[config.mk]
export PLATFORM = asap7
export DESIGN_NAME = ctrl_seq_param_flat
export DESIGN_NICKNAME = d
export VERILOG_FILES = /design/src/rtl/ctrl_seq_param_if.sv /design/src/rtl/ctrl_seq_param.sv /design/src/flat_wrapper.sv
export SDC_FILE = /design/constraint.sdc
export NUM_CORES = 1
export LEC_CHECK = 0
export ABC_AREA = 1
export BUFFER_PORTS_ARGS = -buffer_cell BUFx2_ASAP7_75t_R
export CORE_MARGIN = 1
export CORE_UTILIZATION = 61
export CORNER = BC
export CTS_BUF_LIST = BUFx16f_ASAP7_75t_R
export DETAILED_ROUTE_END_ITERATION = 16
export PLACE_DENSITY_LB_ADDON = 0.25
export SLEW_MARGIN = 10
export SYNTH_ARGS = -nofsm -noshare
export SYNTH_HDL_FRONTEND = slang
export SYNTH_SLANG_ARGS = --single-unit
export TNS_END_PERCENT = 5
[constraint.sdc]
# times in ps, capacitances in fF
create_clock -name clk -period 565 [get_ports clk]
set_clock_uncertainty 15 [all_clocks]
set_input_delay 56.5 -clock clk [delete_from_list [all_inputs] [get_ports clk]]
set_output_delay 56.5 -clock clk [all_outputs]
set_load 5 [all_outputs]
[src/rtl/ctrl_seq_param_if.sv]
// ctrl_seq_param_if: instruction handshake and datapath control bundle for ctrl_seq_param.
interface ctrl_seq_param_if #(
    parameter int N_REG = 2
) ();
    localparam int SEL_W = N_REG > 1 ? $clog2(N_REG) : 1;
    logic             start;
    logic [SEL_W+2:0] instruction;
    logic             oe_memo;
    logic             oe_alu;
    logic             oe_port_n;
    logic [N_REG-1:0] reg_oe;
    logic [N_REG-1:0] reg_ld;
    logic             out_ld;
    logic             r_w;
    logic             mem_we;
    logic             busy;
    logic             done;
    logic             err;
    logic             halted;
    modport master (
        output start, instruction,
        input  oe_memo, oe_alu, oe_port_n, reg_oe, reg_ld, out_ld, r_w, mem_we,
               busy, done, err, halted
    );
    modport slave (
        input  start, instruction,
        output oe_memo, oe_alu, oe_port_n, reg_oe, reg_ld, out_ld, r_w, mem_we,
               busy, done, err, halted
    );
endinterface

[src/rtl/ctrl_seq_param.sv]
// ctrl_seq_param: sequences one bus-transfer instruction through SETUP/STROBE/HOLD,
// driving bus enables and load/write strobes, with start/busy/done handshake and HALT.
module ctrl_seq_param #(
    parameter int N_REG     = 2,
    parameter int SETUP_CYC = 1,
    parameter int STRB_CYC  = 1
) (
    input logic           clk,
    input logic           clear,
    ctrl_seq_param_if.slave bus
);
    localparam int SEL_W = N_REG > 1 ? $clog2(N_REG) : 1;
    localparam logic [2:0] OP_NOP = 3'd0, OP_LDM = 3'd1, OP_LDA = 3'd2, OP_LDP = 3'd3,
                           OP_STM = 3'd4, OP_OUTA = 3'd5, OP_OUTP = 3'd6, OP_HALT = 3'd7;

    typedef enum logic [2:0] {IDLE, SETUP, STROBE, HOLD, HALT} state_t;

    state_t           state, state_nx;
    logic [3:0]       cnt, cnt_nx;
    logic [SEL_W+2:0] ins, ins_nx;
    logic [2:0]       op;
    logic [N_REG-1:0] one_hot;
    logic             src, strb, done_nx, err_nx;

    function automatic logic illegal(input logic [SEL_W+2:0] i);
        return i[SEL_W+2:SEL_W] inside {OP_LDM, OP_LDA, OP_LDP, OP_STM} &&
               int'(i[SEL_W-1:0]) >= N_REG;
    endfunction

    function automatic logic active(input logic [SEL_W+2:0] i);
        return i[SEL_W+2:SEL_W] != OP_NOP && i[SEL_W+2:SEL_W] != OP_HALT && !illegal(i);
    endfunction

    always_comb begin
        state_nx = state;
        cnt_nx   = cnt;
        ins_nx   = ins;
        done_nx  = 1'b0;
        err_nx   = 1'b0;
        case (state)
            IDLE: if (bus.start) begin
                ins_nx   = bus.instruction;
                cnt_nx   = '0;
                state_nx = bus.instruction[SEL_W+2:SEL_W] == OP_HALT ? HALT :
                           active(bus.instruction) ? SETUP : HOLD;
            end
            SETUP: begin
                state_nx = cnt == 4'(SETUP_CYC - 1) ? STROBE : SETUP;
                cnt_nx   = cnt == 4'(SETUP_CYC - 1) ? 4'd0 : cnt + 4'd1;
            end
            STROBE: begin
                state_nx = cnt == 4'(STRB_CYC - 1) ? HOLD : STROBE;
                cnt_nx   = cnt == 4'(STRB_CYC - 1) ? 4'd0 : cnt + 4'd1;
            end
            HOLD: begin
                state_nx = IDLE;
                done_nx  = 1'b1;
                err_nx   = illegal(ins);
            end
            HALT:    state_nx = HALT;
            default: state_nx = IDLE;
        endcase
    end

    // Outputs are registered, so they are decoded from the state being entered.
    assign op      = ins_nx[SEL_W+2:SEL_W];
    assign one_hot = N_REG'(1) << ins_nx[SEL_W-1:0];
    assign src     = active(ins_nx) && state_nx inside {SETUP, STROBE, HOLD};
    assign strb    = active(ins_nx) && state_nx == STROBE;

    always_ff @(posedge clk) begin
        if (clear) begin
            state         <= IDLE;
            cnt           <= '0;
            ins           <= '0;
            bus.oe_memo   <= 1'b0;
            bus.oe_alu    <= 1'b0;
            bus.oe_port_n <= 1'b1;
            bus.reg_oe    <= '0;
            bus.reg_ld    <= '0;
            bus.out_ld    <= 1'b0;
            bus.r_w       <= 1'b0;
            bus.mem_we    <= 1'b0;
            bus.busy      <= 1'b0;
            bus.done      <= 1'b0;
            bus.err       <= 1'b0;
            bus.halted    <= 1'b0;
        end else begin
            state         <= state_nx;
            cnt           <= cnt_nx;
            ins           <= ins_nx;
            bus.oe_memo   <= src && op == OP_LDM;
            bus.oe_alu    <= src && (op == OP_LDA || op == OP_OUTA);
            bus.oe_port_n <= !(src && (op == OP_LDP || op == OP_OUTP));
            bus.reg_oe    <= src && op == OP_STM ? one_hot : '0;
            bus.reg_ld    <= strb && op inside {OP_LDM, OP_LDA, OP_LDP} ? one_hot : '0;
            bus.out_ld    <= strb && (op == OP_OUTA || op == OP_OUTP);
            bus.r_w       <= src && op == OP_STM;
            bus.mem_we    <= strb && op == OP_STM;
            bus.busy      <= state_nx != IDLE;
            bus.done      <= done_nx;
            bus.err       <= err_nx;
            bus.halted    <= state_nx == HALT;
        end
    end
endmodule

[src/flat_wrapper.sv]
// flat-port wrapper written by rule: the top's interface ports become plain ports
module ctrl_seq_param_flat 
#(
    parameter int N_REG     = 2,
    parameter int SETUP_CYC = 1,
    parameter int STRB_CYC  = 1
)
  (clk, clear, bus_start, bus_instruction, bus_oe_memo, bus_oe_alu, bus_oe_port_n, bus_reg_oe, bus_reg_ld, bus_out_ld, bus_r_w, bus_mem_we, bus_busy, bus_done, bus_err, bus_halted);
  ctrl_seq_param_if #(.N_REG(N_REG)) bus_i ();
  input logic clk;
  input logic clear;
  input wire logic [$bits(bus_i.start)-1:0] bus_start;
  input wire logic [$bits(bus_i.instruction)-1:0] bus_instruction;
  output wire logic [$bits(bus_i.oe_memo)-1:0] bus_oe_memo;
  output wire logic [$bits(bus_i.oe_alu)-1:0] bus_oe_alu;
  output wire logic [$bits(bus_i.oe_port_n)-1:0] bus_oe_port_n;
  output wire logic [$bits(bus_i.reg_oe)-1:0] bus_reg_oe;
  output wire logic [$bits(bus_i.reg_ld)-1:0] bus_reg_ld;
  output wire logic [$bits(bus_i.out_ld)-1:0] bus_out_ld;
  output wire logic [$bits(bus_i.r_w)-1:0] bus_r_w;
  output wire logic [$bits(bus_i.mem_we)-1:0] bus_mem_we;
  output wire logic [$bits(bus_i.busy)-1:0] bus_busy;
  output wire logic [$bits(bus_i.done)-1:0] bus_done;
  output wire logic [$bits(bus_i.err)-1:0] bus_err;
  output wire logic [$bits(bus_i.halted)-1:0] bus_halted;
  assign bus_i.start = bus_start;
  assign bus_i.instruction = bus_instruction;
  assign bus_oe_memo = bus_i.oe_memo;
  assign bus_oe_alu = bus_i.oe_alu;
  assign bus_oe_port_n = bus_i.oe_port_n;
  assign bus_reg_oe = bus_i.reg_oe;
  assign bus_reg_ld = bus_i.reg_ld;
  assign bus_out_ld = bus_i.out_ld;
  assign bus_r_w = bus_i.r_w;
  assign bus_mem_we = bus_i.mem_we;
  assign bus_busy = bus_i.busy;
  assign bus_done = bus_i.done;
  assign bus_err = bus_i.err;
  assign bus_halted = bus_i.halted;
  ctrl_seq_param #(.N_REG(N_REG), .SETUP_CYC(SETUP_CYC), .STRB_CYC(STRB_CYC)) u_core (.clk(clk), .clear(clear), .bus(bus_i));
endmodule
## Word-level counts from Yosys, hierarchy flattened

Cells that the tools add are included.

- Add/subtract/negate cells: 1
- Multiply operators: 0
- Divide/modulo/power cells: 0
- Order comparisons: 0
- Eq/ne operators: 18
- Shift operators: 1
- Muxes and demuxes: 12
- Bitwise operators: 2
- Reduce and logical (&&, ||, !) cells: 27

Operator list:

| cell | number |
|---|---|
| == test 3 x 2 -> 1 bit, second input constant | 6 |
| == test 3 bit, second input constant | 6 |
| two-way mux 4 bit | 4 |
| nonzero test 3 bit | 5 |
| case mux 3 bit (4 select lines) | 1 |
| logical AND 1 bit | 11 |
| == test 3 x 1 -> 1 bit, second input constant | 3 |
| case mux 4 bit (2 select lines) | 1 |
| two-way mux 3 bit | 2 |
| != test 3 bit, second input constant | 2 |
| OR reduction 2 bit | 3 |
| adder 4 x 1 -> 4 bit, second input constant | 1 |
| logical NOT 4 bit | 1 |
| two-way mux 2 bit | 2 |
| logical NOT 3 bit | 1 |
| logical OR 1 bit | 3 |
| two-way mux 1 bit | 2 |
| != test 2 bit, second input constant | 1 |
| inverter 1 bit | 2 |
| AND reduction 2 bit | 1 |
| nonzero test 2 bit | 1 |
| << shifter 1 x 1 -> 2 bit, first input constant | 1 |
| logical NOT 1 bit | 1 |

- Flip-flop bits (word level): 24
- Latch bits: 0
- Bits in writable memories: 0
- ROM bits: 0
- Input port bits: 7
- Output and inout port bits: 14
- Word-level logic and storage cells: 75
- Memories kept: 0

## Depth between registers and ports, before layout

Gate-level depths: netlist of run 1.

- Depth after elaboration: 12
- Gate-level depth with buffers: 10
- Depth with buffers taken out: 10

## Worst setup path before layout of run 1

No wires, ideal clock.

- Path type: register to register
- From: reg u_core.state[1]
- To: reg, netlist name u_core.bus.oe_port_n
- Arrival: 190.2 ps
- Data required time: 534.7 ps
- Path slack: 344.5 ps
- Stages on the path, launching flop included: 9
- Path buffers: 0
- Clock period less this slack: 220.5 ps
- Cell sequence: DFFHQNx1 > NAND2x2 > NOR2x2 > NAND2x2 > OAI21x1 > AOI21x1 > OAI21x1 > INVx2 > NAND2x2

- Word-level cells in the longest chain between the ends: 7
- Elaborated cells on any way between the ends: 20
- Classes of those cells: eq/ne (9); mux (3); reduce/logical (8)

RTL lines:

| item | RTL line | RTL |
|---|---|---|
| from (decl) | ctrl_seq_param.sv:18 | `state_t state, state_nx;` |
| from (signal assigned) | ctrl_seq_param.sv:89 | `state <= state_nx;` |
| == test 3 bit, or another cell as far along | ctrl_seq_param.sv:40 | `case (state)` |
| case mux 3 bit (4 select lines) / two-way mux 4 bit (equally long branches) | ctrl_seq_param.sv:40 |  |
| == test 3 x 1 -> 1 bit, or another cell as far along | ctrl_seq_param.sv:68 | `assign src = active(ins_nx) && state_nx inside {SETUP, STROBE, HOLD};` |
| nonzero test 3 bit / logical AND 1 bit (equally long branches) | ctrl_seq_param.sv:68, ctrl_seq_param.sv:31 |  |
| logical AND 1 bit | ctrl_seq_param.sv:68 |  |
| logical AND 1 bit (*) | ctrl_seq_param.sv:94 | `bus.oe_port_n <= !(src && (op == OP_LDP \|\| op == OP_OUTP));` |
| logical NOT 1 bit (*) | ctrl_seq_param.sv:94 |  |

Mark *: on every way between the ends. The rest lies on a longest branch, timed or not.
A chain may end at the register's enable or synchronous reset.

## Final worst setup path of run 1

- From: reg u_core.state[1]
- To: reg, netlist name u_core.bus.oe_port_n

- Word-level cells in the longest chain between the ends: 7
- Elaborated cells on any way between the ends: 20
- Classes of those cells: eq/ne (9); mux (3); reduce/logical (8)

RTL lines:

| item | RTL line |
|---|---|
| == test 3 bit, or another cell as far along | ctrl_seq_param.sv:40 |
| case mux 3 bit (4 select lines) / two-way mux 4 bit (equally long branches) | ctrl_seq_param.sv:40 |
| == test 3 x 1 -> 1 bit, or another cell as far along | ctrl_seq_param.sv:68 |
| nonzero test 3 bit / logical AND 1 bit (equally long branches) | ctrl_seq_param.sv:68, ctrl_seq_param.sv:31 |
| logical AND 1 bit | ctrl_seq_param.sv:68 |
| logical AND 1 bit (*) | ctrl_seq_param.sv:94 |
| logical NOT 1 bit (*) | ctrl_seq_param.sv:94 |

Marked as above.

==> impl_metrics.tcl, run 1 <==
set metrics [dict create \
    critical_path_class "flip-flop to flip-flop" \
    crit_path_max_fanout 7 \
    routedWlPerCell_um 1.22 \
    ant_nets 0 \
    postCtsSetupRepairBufs 0 \
    ys_seq_area_share_pct 36.7 \
    wl_m3_um 121 \
    die_x_um 7.47 \
    syn2layout_area_growth_pct 17.9 \
    endpoint_kind "flip-flop" \
    critical_path.slowest_cell "DFFHQNx1" \
    hold_ws_ps 30.4 \
    ios 21 \
    hpwlAfterDp_um 213 \
    initial_utilization_pct 65.9 \
    cts.clk_slew.worst_paths_ps 8 \
    synth.avg_cell_area_um2 0.122 \
    r2r_end "u_core.bus.oe_port_n$_SDFF_PP1_" \
    max_freq_mhz 4340 \
    diodes 0 \
    clk_latency_ps 28 \
    layout.nets 178 \
    crit_required_ps 569 \
    m4_length_um 25 \
    crit_path_start "u_core.state[1]$_SDFF_PP0_" \
    crit_path_start_kind "flip-flop" \
    first_iter_violations 14 \
    hold_path_class "primary input to flip-flop" \
    grt_pass1_wl_um 433 \
    synth_cell_types 24 \
    synth_most_common_cell "INVx1" \
    syn-num-nets 157 \
    htreeDepth 1 \
    via_count 1134 \
    final_cells 208 \
    cts_buffers 3 \
    synth_area_leaders "DFFHQNx1, NOR2x1, OAI21x1" \
    grt_max_degree 13 \
    p_leak_nw 12.7 \
    post_cts_resize_count 0 \
    r2r-start "u_core.state[1]$_SDFF_PP0_" \
    arrival_ps 234 \
    core_um2 27.7 \
    dp.cells 204 \
    via_per_inst 5.45 \
    ys_ff_latch 23 \
    die-area_um2 55.8 \
    relSlewSlack_pct 82.4 \
    io_buffers 19 \
    rsz0062_at_grt "no" \
    ir_worst_vdd_v 0.00677 \
    synth_top_area_cell "DFFHQNx1" \
    final_max_slew_viol_count 0 \
    drt-m2-wl_um 97 \
    cp-endpoint "u_core.bus.oe_port_n$_SDFF_PP1_" \
    first_global_vias 1061 \
    clk_path_buf_depth 2 \
    fillers 140 \
    p_total_mw 0.329 \
    dr.pass1.iters 2 \
    async_flop_share_pct 0 \
    timing.final.hold_violations 0 \
    finalCritPeriodShare_pct 40.8 \
    synthesis.instances 150 \
    tritoncts "built" \
    power.density_mw_per_mm2 15300 \
    grtUsageTotal_pct 5.96 \
    fin_setup_tns_ps 0 \
    remaining_drc_errors 0 \
    layout-drive-gt1-share_pct 24.7 \
    r2r_cells 8 \
    finalWeightedCongestion 0.509 \
    root_buffer "BUFx16f" \
    cpPeakStageDelay_ps 58 \
    status "completed" \
    cpMostUsedCell "NAND2x2" \
    placementRows 19 \
    rrSetupSlack_ps 335 \
    synth_flop_cell "DFFHQNx1" \
    dieHeight_um 7.47 \
    final-setup-viol-count 0 \
    ctsHoldBuffers 0 \
    syn_area_um2 18.3 \
    crit_chain "NAND2x2 -> NOR2x2 -> NAND2x2 -> OAI21x1 -> AOI21x1 -> OAI21x1 -> INVx2 -> NAND2x2" \
    fin_crit_ps 230 \
    drv_cap 0 \
    worst_pin_slew_ps 56.2 \
    ys_warn_count 1 \
    drt_wl_total_um 253 \
    overflow 0 \
    clock-sinks 23 \
    ys_top_cells_by_count "INVx1, DFFHQNx1, NOR2x1, OAI21x1, NAND2x1" \
    synth_top_area_share_pct 36.7 \
]
-- metal layers --
layer / track usage, % / up-vias / part of all wire, %
M6: 0 / 0 / 0
M7: 0 / - / 0
M4: 3.04 / 11 / 9.9
M2: 12.1 / 579 / 38
M3: 11.6 / 45 / 48
M1: - / 499 / -
M5: 2.44 / 0 / 2.8
-- where the power goes --
part / internal (mW) / switching (mW) / total, mW
registers: 0.0839 / 0.0121 / 0.0960
clock network: 0.0489 / 0.0220 / 0.0709
logic: 0.0509 / 0.111 / 0.162
-- worst max-delay path: cells and delay by family (launching register included) --
kind                   cells  cell delay [ps]
AND/OR/NAND/NOR            4               58
AO/OA/AOI/OAI              3               73
buffers and inverters      1               11
flip-flops                 1               58
-- logic make-up after synthesis --
| kind of cell | share of synthesized area [%] |
|---|---|
| simple gates | 36.3 |
| compound gates | 17.3 |
| buf+inv | 9.35 |
| flops | 36.7 |
| other cells | 0.240 |
-- cell type report --
class / instances / area [µm²] / area share [%]
Clock buffer: 3 / 0.962 / 4.47
Timing Repair Buffer: 19 / 1.39 / 6.44
Tap cell: 38 / 1.11 / 5.15
Inverter: 32 / 1.47 / 6.84
Multi-Input combinational cell: 91 / 9.80 / 45.5
Clock inverter: 1 / 0.0437 / 0.203
Sequential cell: 23 / 6.71 / 31.2
Tie cell: 1 / 0.0437 / 0.203
-- flip-flops by register name, summed over array words and instances, names as in the netlist, 2 cells and up --
name,flops
u_core.cnt,4
u_core.ins,4
u_core.bus.reg_ld,2
u_core.state,3
u_core.bus.reg_oe,2
-- cell usage in the layout, fill, tap and decap left out, types with 5 or more instances in the layout --
master    instances
INVx1            28
INVx2             5
NAND3x1           5
BUFx2            19
DFFHQNx1         23
NAND2x1          15
NOR2x1           23
OAI21x1          16
-- per-stage QoR --
step                      util (%)  area [µm²]  worst slack (ps)
final                         77.7        21.5               335
after global routing          77.7        21.5               328
after CTS                     77.7        21.5               335
after detailed placement      74.1        20.5               330
after global placement        74.1        20.5               334
after floorplan                  -        18.3               345
-- worst min path at each step --
stage                               start                         end  slack [ps]  cells past startpoint
3_5_place_dp   u_core.cnt[3]$_SDFFE_PP0P_  u_core.cnt[3]$_SDFFE_PP0P_          34                      2
6_report                            clear    u_core.ins[2]$_SDFF_PP0_          30                      2
2_1_floorplan  u_core.cnt[3]$_SDFFE_PP0P_  u_core.cnt[3]$_SDFFE_PP0P_          31                      2
4_1_cts                             clear    u_core.ins[2]$_SDFF_PP0_          31                      2
5_1_grt                             clear    u_core.ins[2]$_SDFF_PP0_          30                      2
3_3_place_gp   u_core.cnt[3]$_SDFFE_PP0P_  u_core.cnt[3]$_SDFFE_PP0P_          33                      2
No activity file was read; power rests on OpenSTA's default activity.
==> inputs of run 2 (changes only) <==
Settings changed: CORE_UTILIZATION 61 to 51.
Clock period 565 ps to 195 ps, I/O delays scaled along.
==> impl_metrics.tcl, run 2 (synthesized netlist as in run 1, its figures left out) <==
set metrics [dict create \
    ant_nets 0 \
    cp-endpoint "u_core.bus.oe_port_n$_SDFF_PP1_" \
    grtUsageTotal_pct 6.80 \
    cts_buffers 3 \
    final_max_slew_viol_count 0 \
    htreeDepth 1 \
    p_leak_nw 18.1 \
    critical_path.slowest_cell "DFFHQNx2" \
    final_common_cell "INVx1" \
    diodes 0 \
    cpPeakStageDelay_ps 49 \
    first_iter_violations 14 \
    violations "negative setup slack" \
    drv_cap 0 \
    rrSetupSlack_ps -10 \
    ios 21 \
    fin_setup_tns_ps -76.1 \
    placementRows 21 \
    status "complete, but fails checks" \
    max_freq_mhz 4880 \
    endpoint_kind "flip-flop" \
    hold_path_class "primary input to flip-flop" \
    grt_max_degree 15 \
    clock-sinks 23 \
    crit_path_max_fanout 7 \
    hold_depth 3 \
    via_per_inst 5.39 \
    fin_crit_ps 205 \
    dp_slack_ps -11.9 \
    seqCellArea_um2 6.75 \
    tritoncts "built" \
    grt_pass1_wl_um 575 \
    die-area_um2 63.7 \
    routedWlPerCell_um 1.34 \
    rsz0062_at_grt "yes" \
    io_buffers 19 \
    utilization_pct 78.9 \
    hpwlAfterDp_um 245 \
    crit_chain "BUFx6f -> NAND3x2 -> OAI21x1 -> NAND2x2 -> AOI21x1 -> OAI21x1 -> INVx2 -> NAND2x2" \
    final_cell_mix "INVx1, BUFx3, NOR2x1" \
    finalWeightedCongestion 0.492 \
    power.density_mw_per_mm2 48700 \
    worst_pin_slew_ps 52.3 \
    clk_path_buf_depth 2 \
    die_x_um 7.98 \
    timing.final.hold_violations 0 \
    remaining_drc_errors 0 \
    initial_utilization_pct 54.2 \
    finalCritPeriodShare_pct 105 \
    multi_input_area_um2 10.8 \
    drt_wl_total_um 332 \
    fin_ws_ps -9.77 \
    crit_required_ps 199 \
    top_regs "u_core.cnt (4), u_core.ins (4), u_core.state (3)" \
    arrival_ps 209 \
    crit_path_start "u_core.state[2]$_SDFF_PP0_" \
    core_um2 33.7 \
    dieHeight_um 7.98 \
    r2r_end "u_core.bus.oe_port_n$_SDFF_PP1_" \
    crit_path_start_kind "flip-flop" \
    via_count 1337 \
    r2r-start "u_core.state[2]$_SDFF_PP0_" \
    final-setup-viol-count 11 \
    r2r_cells 8 \
    overflow 0 \
    critical_path_class "flip-flop to flip-flop" \
    first_global_vias 1364 \
    fillers 151 \
    cts.clk_slew.worst_paths_ps 10 \
    ir_worst_vdd_v 0.0148 \
    syn2layout_area_growth_pct 45.6 \
    dr.pass1.iters 2 \
    layout.nets 214 \
    root_buffer "BUFx16f" \
    relSlewSlack_pct 83.7 \
    clk_latency_ps 30 \
    layout-drive-gt1-share_pct 43.7 \
]
==> run 2: worst min-delay path by stage <==
| stage | from | to | slack, ps |
|---|---|---|---|
| floorplan | bus_instruction[2] | u_core.ins[2]$_SDFF_PP0_ | 14 |
| global placement | clear | u_core.ins[2]$_SDFF_PP0_ | 23 |
| detailed placement | clear | u_core.ins[2]$_SDFF_PP0_ | 23 |
| CTS | clear | u_core.ins[1]$_SDFF_PP0_ | 4 |
| global route | clear | u_core.ins[1]$_SDFF_PP0_ | 4 |
| finish | clear | u_core.ins[1]$_SDFF_PP0_ | 4 |
==> run 2: final cells by class <==
type	count	area share, %
timing repair buffer	55	19.0
clock buffer	4	4.83
multi-input combinational	91	40.5
tie	1	0.165
tap	42	4.61
inverter	32	5.54
sequential	23	25.4
==> run 2: layer usage <==
metal  wire length, µm  up-vias  track usage (%)  part of all wire (%)
M7                   0        -                0                     0
M5                  11        0             2.19                   3.3
M6                   0        0                0                     0
M4                  24       14             2.09                   7.2
M2                 117      692             14.2                    35
M3                 179       62             14.5                    54
M1                   -      569                -                     -
==> run 2: stage by stage <==
step / hold slack, ps / power (mW) / cells / area (µm²)
final: 4.30 / 1.29 / 248 / 26.6
after floorplan: 14.0 / 0.705 / 150 / 18.3
after CTS: 3.69 / 1.25 / 246 / 26.0
after global placement: 23.3 / 0.905 / 238 / 23.5
after global routing: 4.03 / 1.33 / 248 / 26.6
after detailed placement: 23.3 / 0.912 / 238 / 23.5
==> run 2: worst max-delay path: cells and delay by family, from the launching register on <==
family / cells / cell delay [ps]
buf+inv: 2 / 30
flops: 1 / 49
simple gates: 3 / 43
compound gates: 3 / 55
==> run 2: power by group <==
group	leakage [nW]	internal [mW]	total [mW]	switching [mW]
Combinational	13.0	0.345	0.765	0.420
Clock	1.30	0.187	0.259	0.0721
Sequential	3.85	0.245	0.270	0.0252
==> run 2: repair_timing <==
action | CTS | global route
setup buffers | 3 | 2
hold endpoints to repair | 3 | 0
endpoints found under the setup margin | 10 | 12
pin swaps | 12 | 14
gates resized for setup | 10 | 7
hold buffers | 1 | 0
==> inputs of run 3 (changes only) <==
Settings changed: CORE_UTILIZATION 51 to 56.
Clock period 195 ps to 230 ps, I/O delays scaled along.
==> impl_metrics.tcl, run 3 (synthesized netlist as in run 1, its figures left out) <==
set metrics [dict create \
    ant_nets 0 \
    timing.final.hold_violations 0 \
    overflow 0 \
    final_max_slew_viol_count 0 \
    htreeDepth 1 \
    layout.nets 182 \
    routedWlPerCell_um 1.28 \
    cts.clk_slew.worst_paths_ps 9 \
    critical_path_class "flip-flop to flip-flop" \
    crit_path_start_kind "flip-flop" \
    core_um2 30.6 \
    top_regs "u_core.cnt (4), u_core.ins (4), u_core.state (3)" \
    drv_cap 0 \
    rsz0062_at_grt "no" \
    clk_path_buf_depth 2 \
    hold_depth 3 \
    wl_m3_um 140 \
    crit_required_ps 235 \
    final-setup-viol-count 0 \
    grt_pass1_wl_um 503 \
    clock-sinks 23 \
    io_buffers 19 \
    arrival_ps 222 \
    placementRows 20 \
    fillers 168 \
    drt-m2-wl_um 105 \
    ios 21 \
    initial_utilization_pct 59.6 \
    first_iter_violations 16 \
    p_leak_nw 13.1 \
    grtUsageTotal_pct 6.50 \
    r2r_cells 8 \
    rrSetupSlack_ps 13 \
    syn2layout_area_growth_pct 20.2 \
    finalWeightedCongestion 0.476 \
    endpoint_kind "flip-flop" \
    m4_length_um 20 \
    worst_pin_slew_ps 54.6 \
    die-area_um2 59.4 \
    finalCritPeriodShare_pct 94.4 \
    hold_path_class "primary input to flip-flop" \
    diodes 0 \
    final_common_cell "INVx1" \
    via_count 1139 \
    root_buffer "BUFx16f" \
    clk_latency_ps 28 \
    remaining_drc_errors 0 \
    top_layer_used "M5" \
    cts_buffers 3 \
    layout-drive-gt1-share_pct 27.6 \
    relSlewSlack_pct 82.9 \
    drt_wl_total_um 273 \
    dieHeight_um 7.71 \
    grt_max_degree 14 \
    dr.pass1.iters 2 \
    fin_setup_tns_ps 0 \
    via_per_inst 5.32 \
    first_global_vias 1161 \
    power.density_mw_per_mm2 37900 \
    p_total_mw 0.831 \
    die_x_um 7.71 \
    max_freq_mhz 4610 \
    ir_worst_vdd_v 0.0242 \
    tritoncts "built" \
    fin_crit_ps 217 \
    crit_path_max_fanout 7 \
    hpwlAfterDp_um 231 \
    final_cell_mix "INVx1, NOR2x1, DFFHQNx1" \
    status "completed" \
]
-- run 3: changes by cell type in the layout (fill, tap and decap cells not counted), sizes merged --
cell / before / now
BUF: 59 / 26
INV: 32 / 33
-- run 3: timing repair --
action,CTS,global route
setup endpoints to repair,0,1
gates resized for setup,0,1
endpoints found under the hold margin,3,0
hold buffers,1,0
setup buffers,0,0
-- run 3: final timing paths --
path	startpoint	end
setup / recovery	u_core.state[0]$_SDFF_PP0_	u_core.bus.oe_port_n$_SDFF_PP1_
hold / removal	bus_instruction[2]	u_core.ins[2]$_SDFF_PP0_
setup reg to reg	u_core.state[0]$_SDFF_PP0_	u_core.bus.oe_port_n$_SDFF_PP1_
hold reg to reg	u_core.cnt[2]$_SDFFE_PP0P_	u_core.cnt[2]$_SDFFE_PP0P_
-- run 3: layout make-up --
cell class / count / area, µm² / share of cell area (%)
timing repair buffer: 23 / 1.72 / 7.84
clock buffer: 3 / 0.962 / 4.39
sequential: 23 / 6.72 / 30.6
multi-input combinational: 91 / 9.80 / 44.7
clock inverter: 1 / 0.0583 / 0.266
inverter: 32 / 1.47 / 6.71
tie: 1 / 0.0437 / 0.199
tap: 40 / 1.17 / 5.32
-- run 3: worst max-delay path, stage by stage (launching register included) --
cell and delay [ps]:
DFFHQNx1 54, INVx2 16, NOR2x2 17, NAND2x2 17, OAI21x1 22, AOI21x1 13, OAI21x1 30, INVx2 12
NAND2x2 10
-- run 3: routing by layer --
layer  track usage [%]  up-vias
M7                   0        -
M6                   0        0
M5                1.86        0
M4                2.24        8
M3                13.3       41
M2                14.2      583
M1                   -      507
-- run 3: where the power goes --
group	internal, mW	switching [mW]
Clock	0.121	0.0555
Sequential	0.206	0.0269
Combinational	0.140	0.282
Total	0.466	0.365
-- run 3: metrics by stage --
| step | utilization [%] | instances | hold slack [ps] | cell area (µm²) | worst slack, ps |
|---|---|---|---|---|---|
| after floorplan | - | 150 | 17.5 | 18.3 | 9.50 |
| after global placement | 68.0 | 209 | 27.9 | 20.8 | 13.5 |
| after detailed placement | 68.0 | 209 | 27.3 | 20.8 | 7.34 |
| after CTS | 71.6 | 214 | 6.24 | 21.9 | 10.0 |
| after global routing | 71.7 | 214 | 8.02 | 21.9 | 2.08 |
| final | 71.7 | 214 | 6.37 | 21.9 | 12.8 |
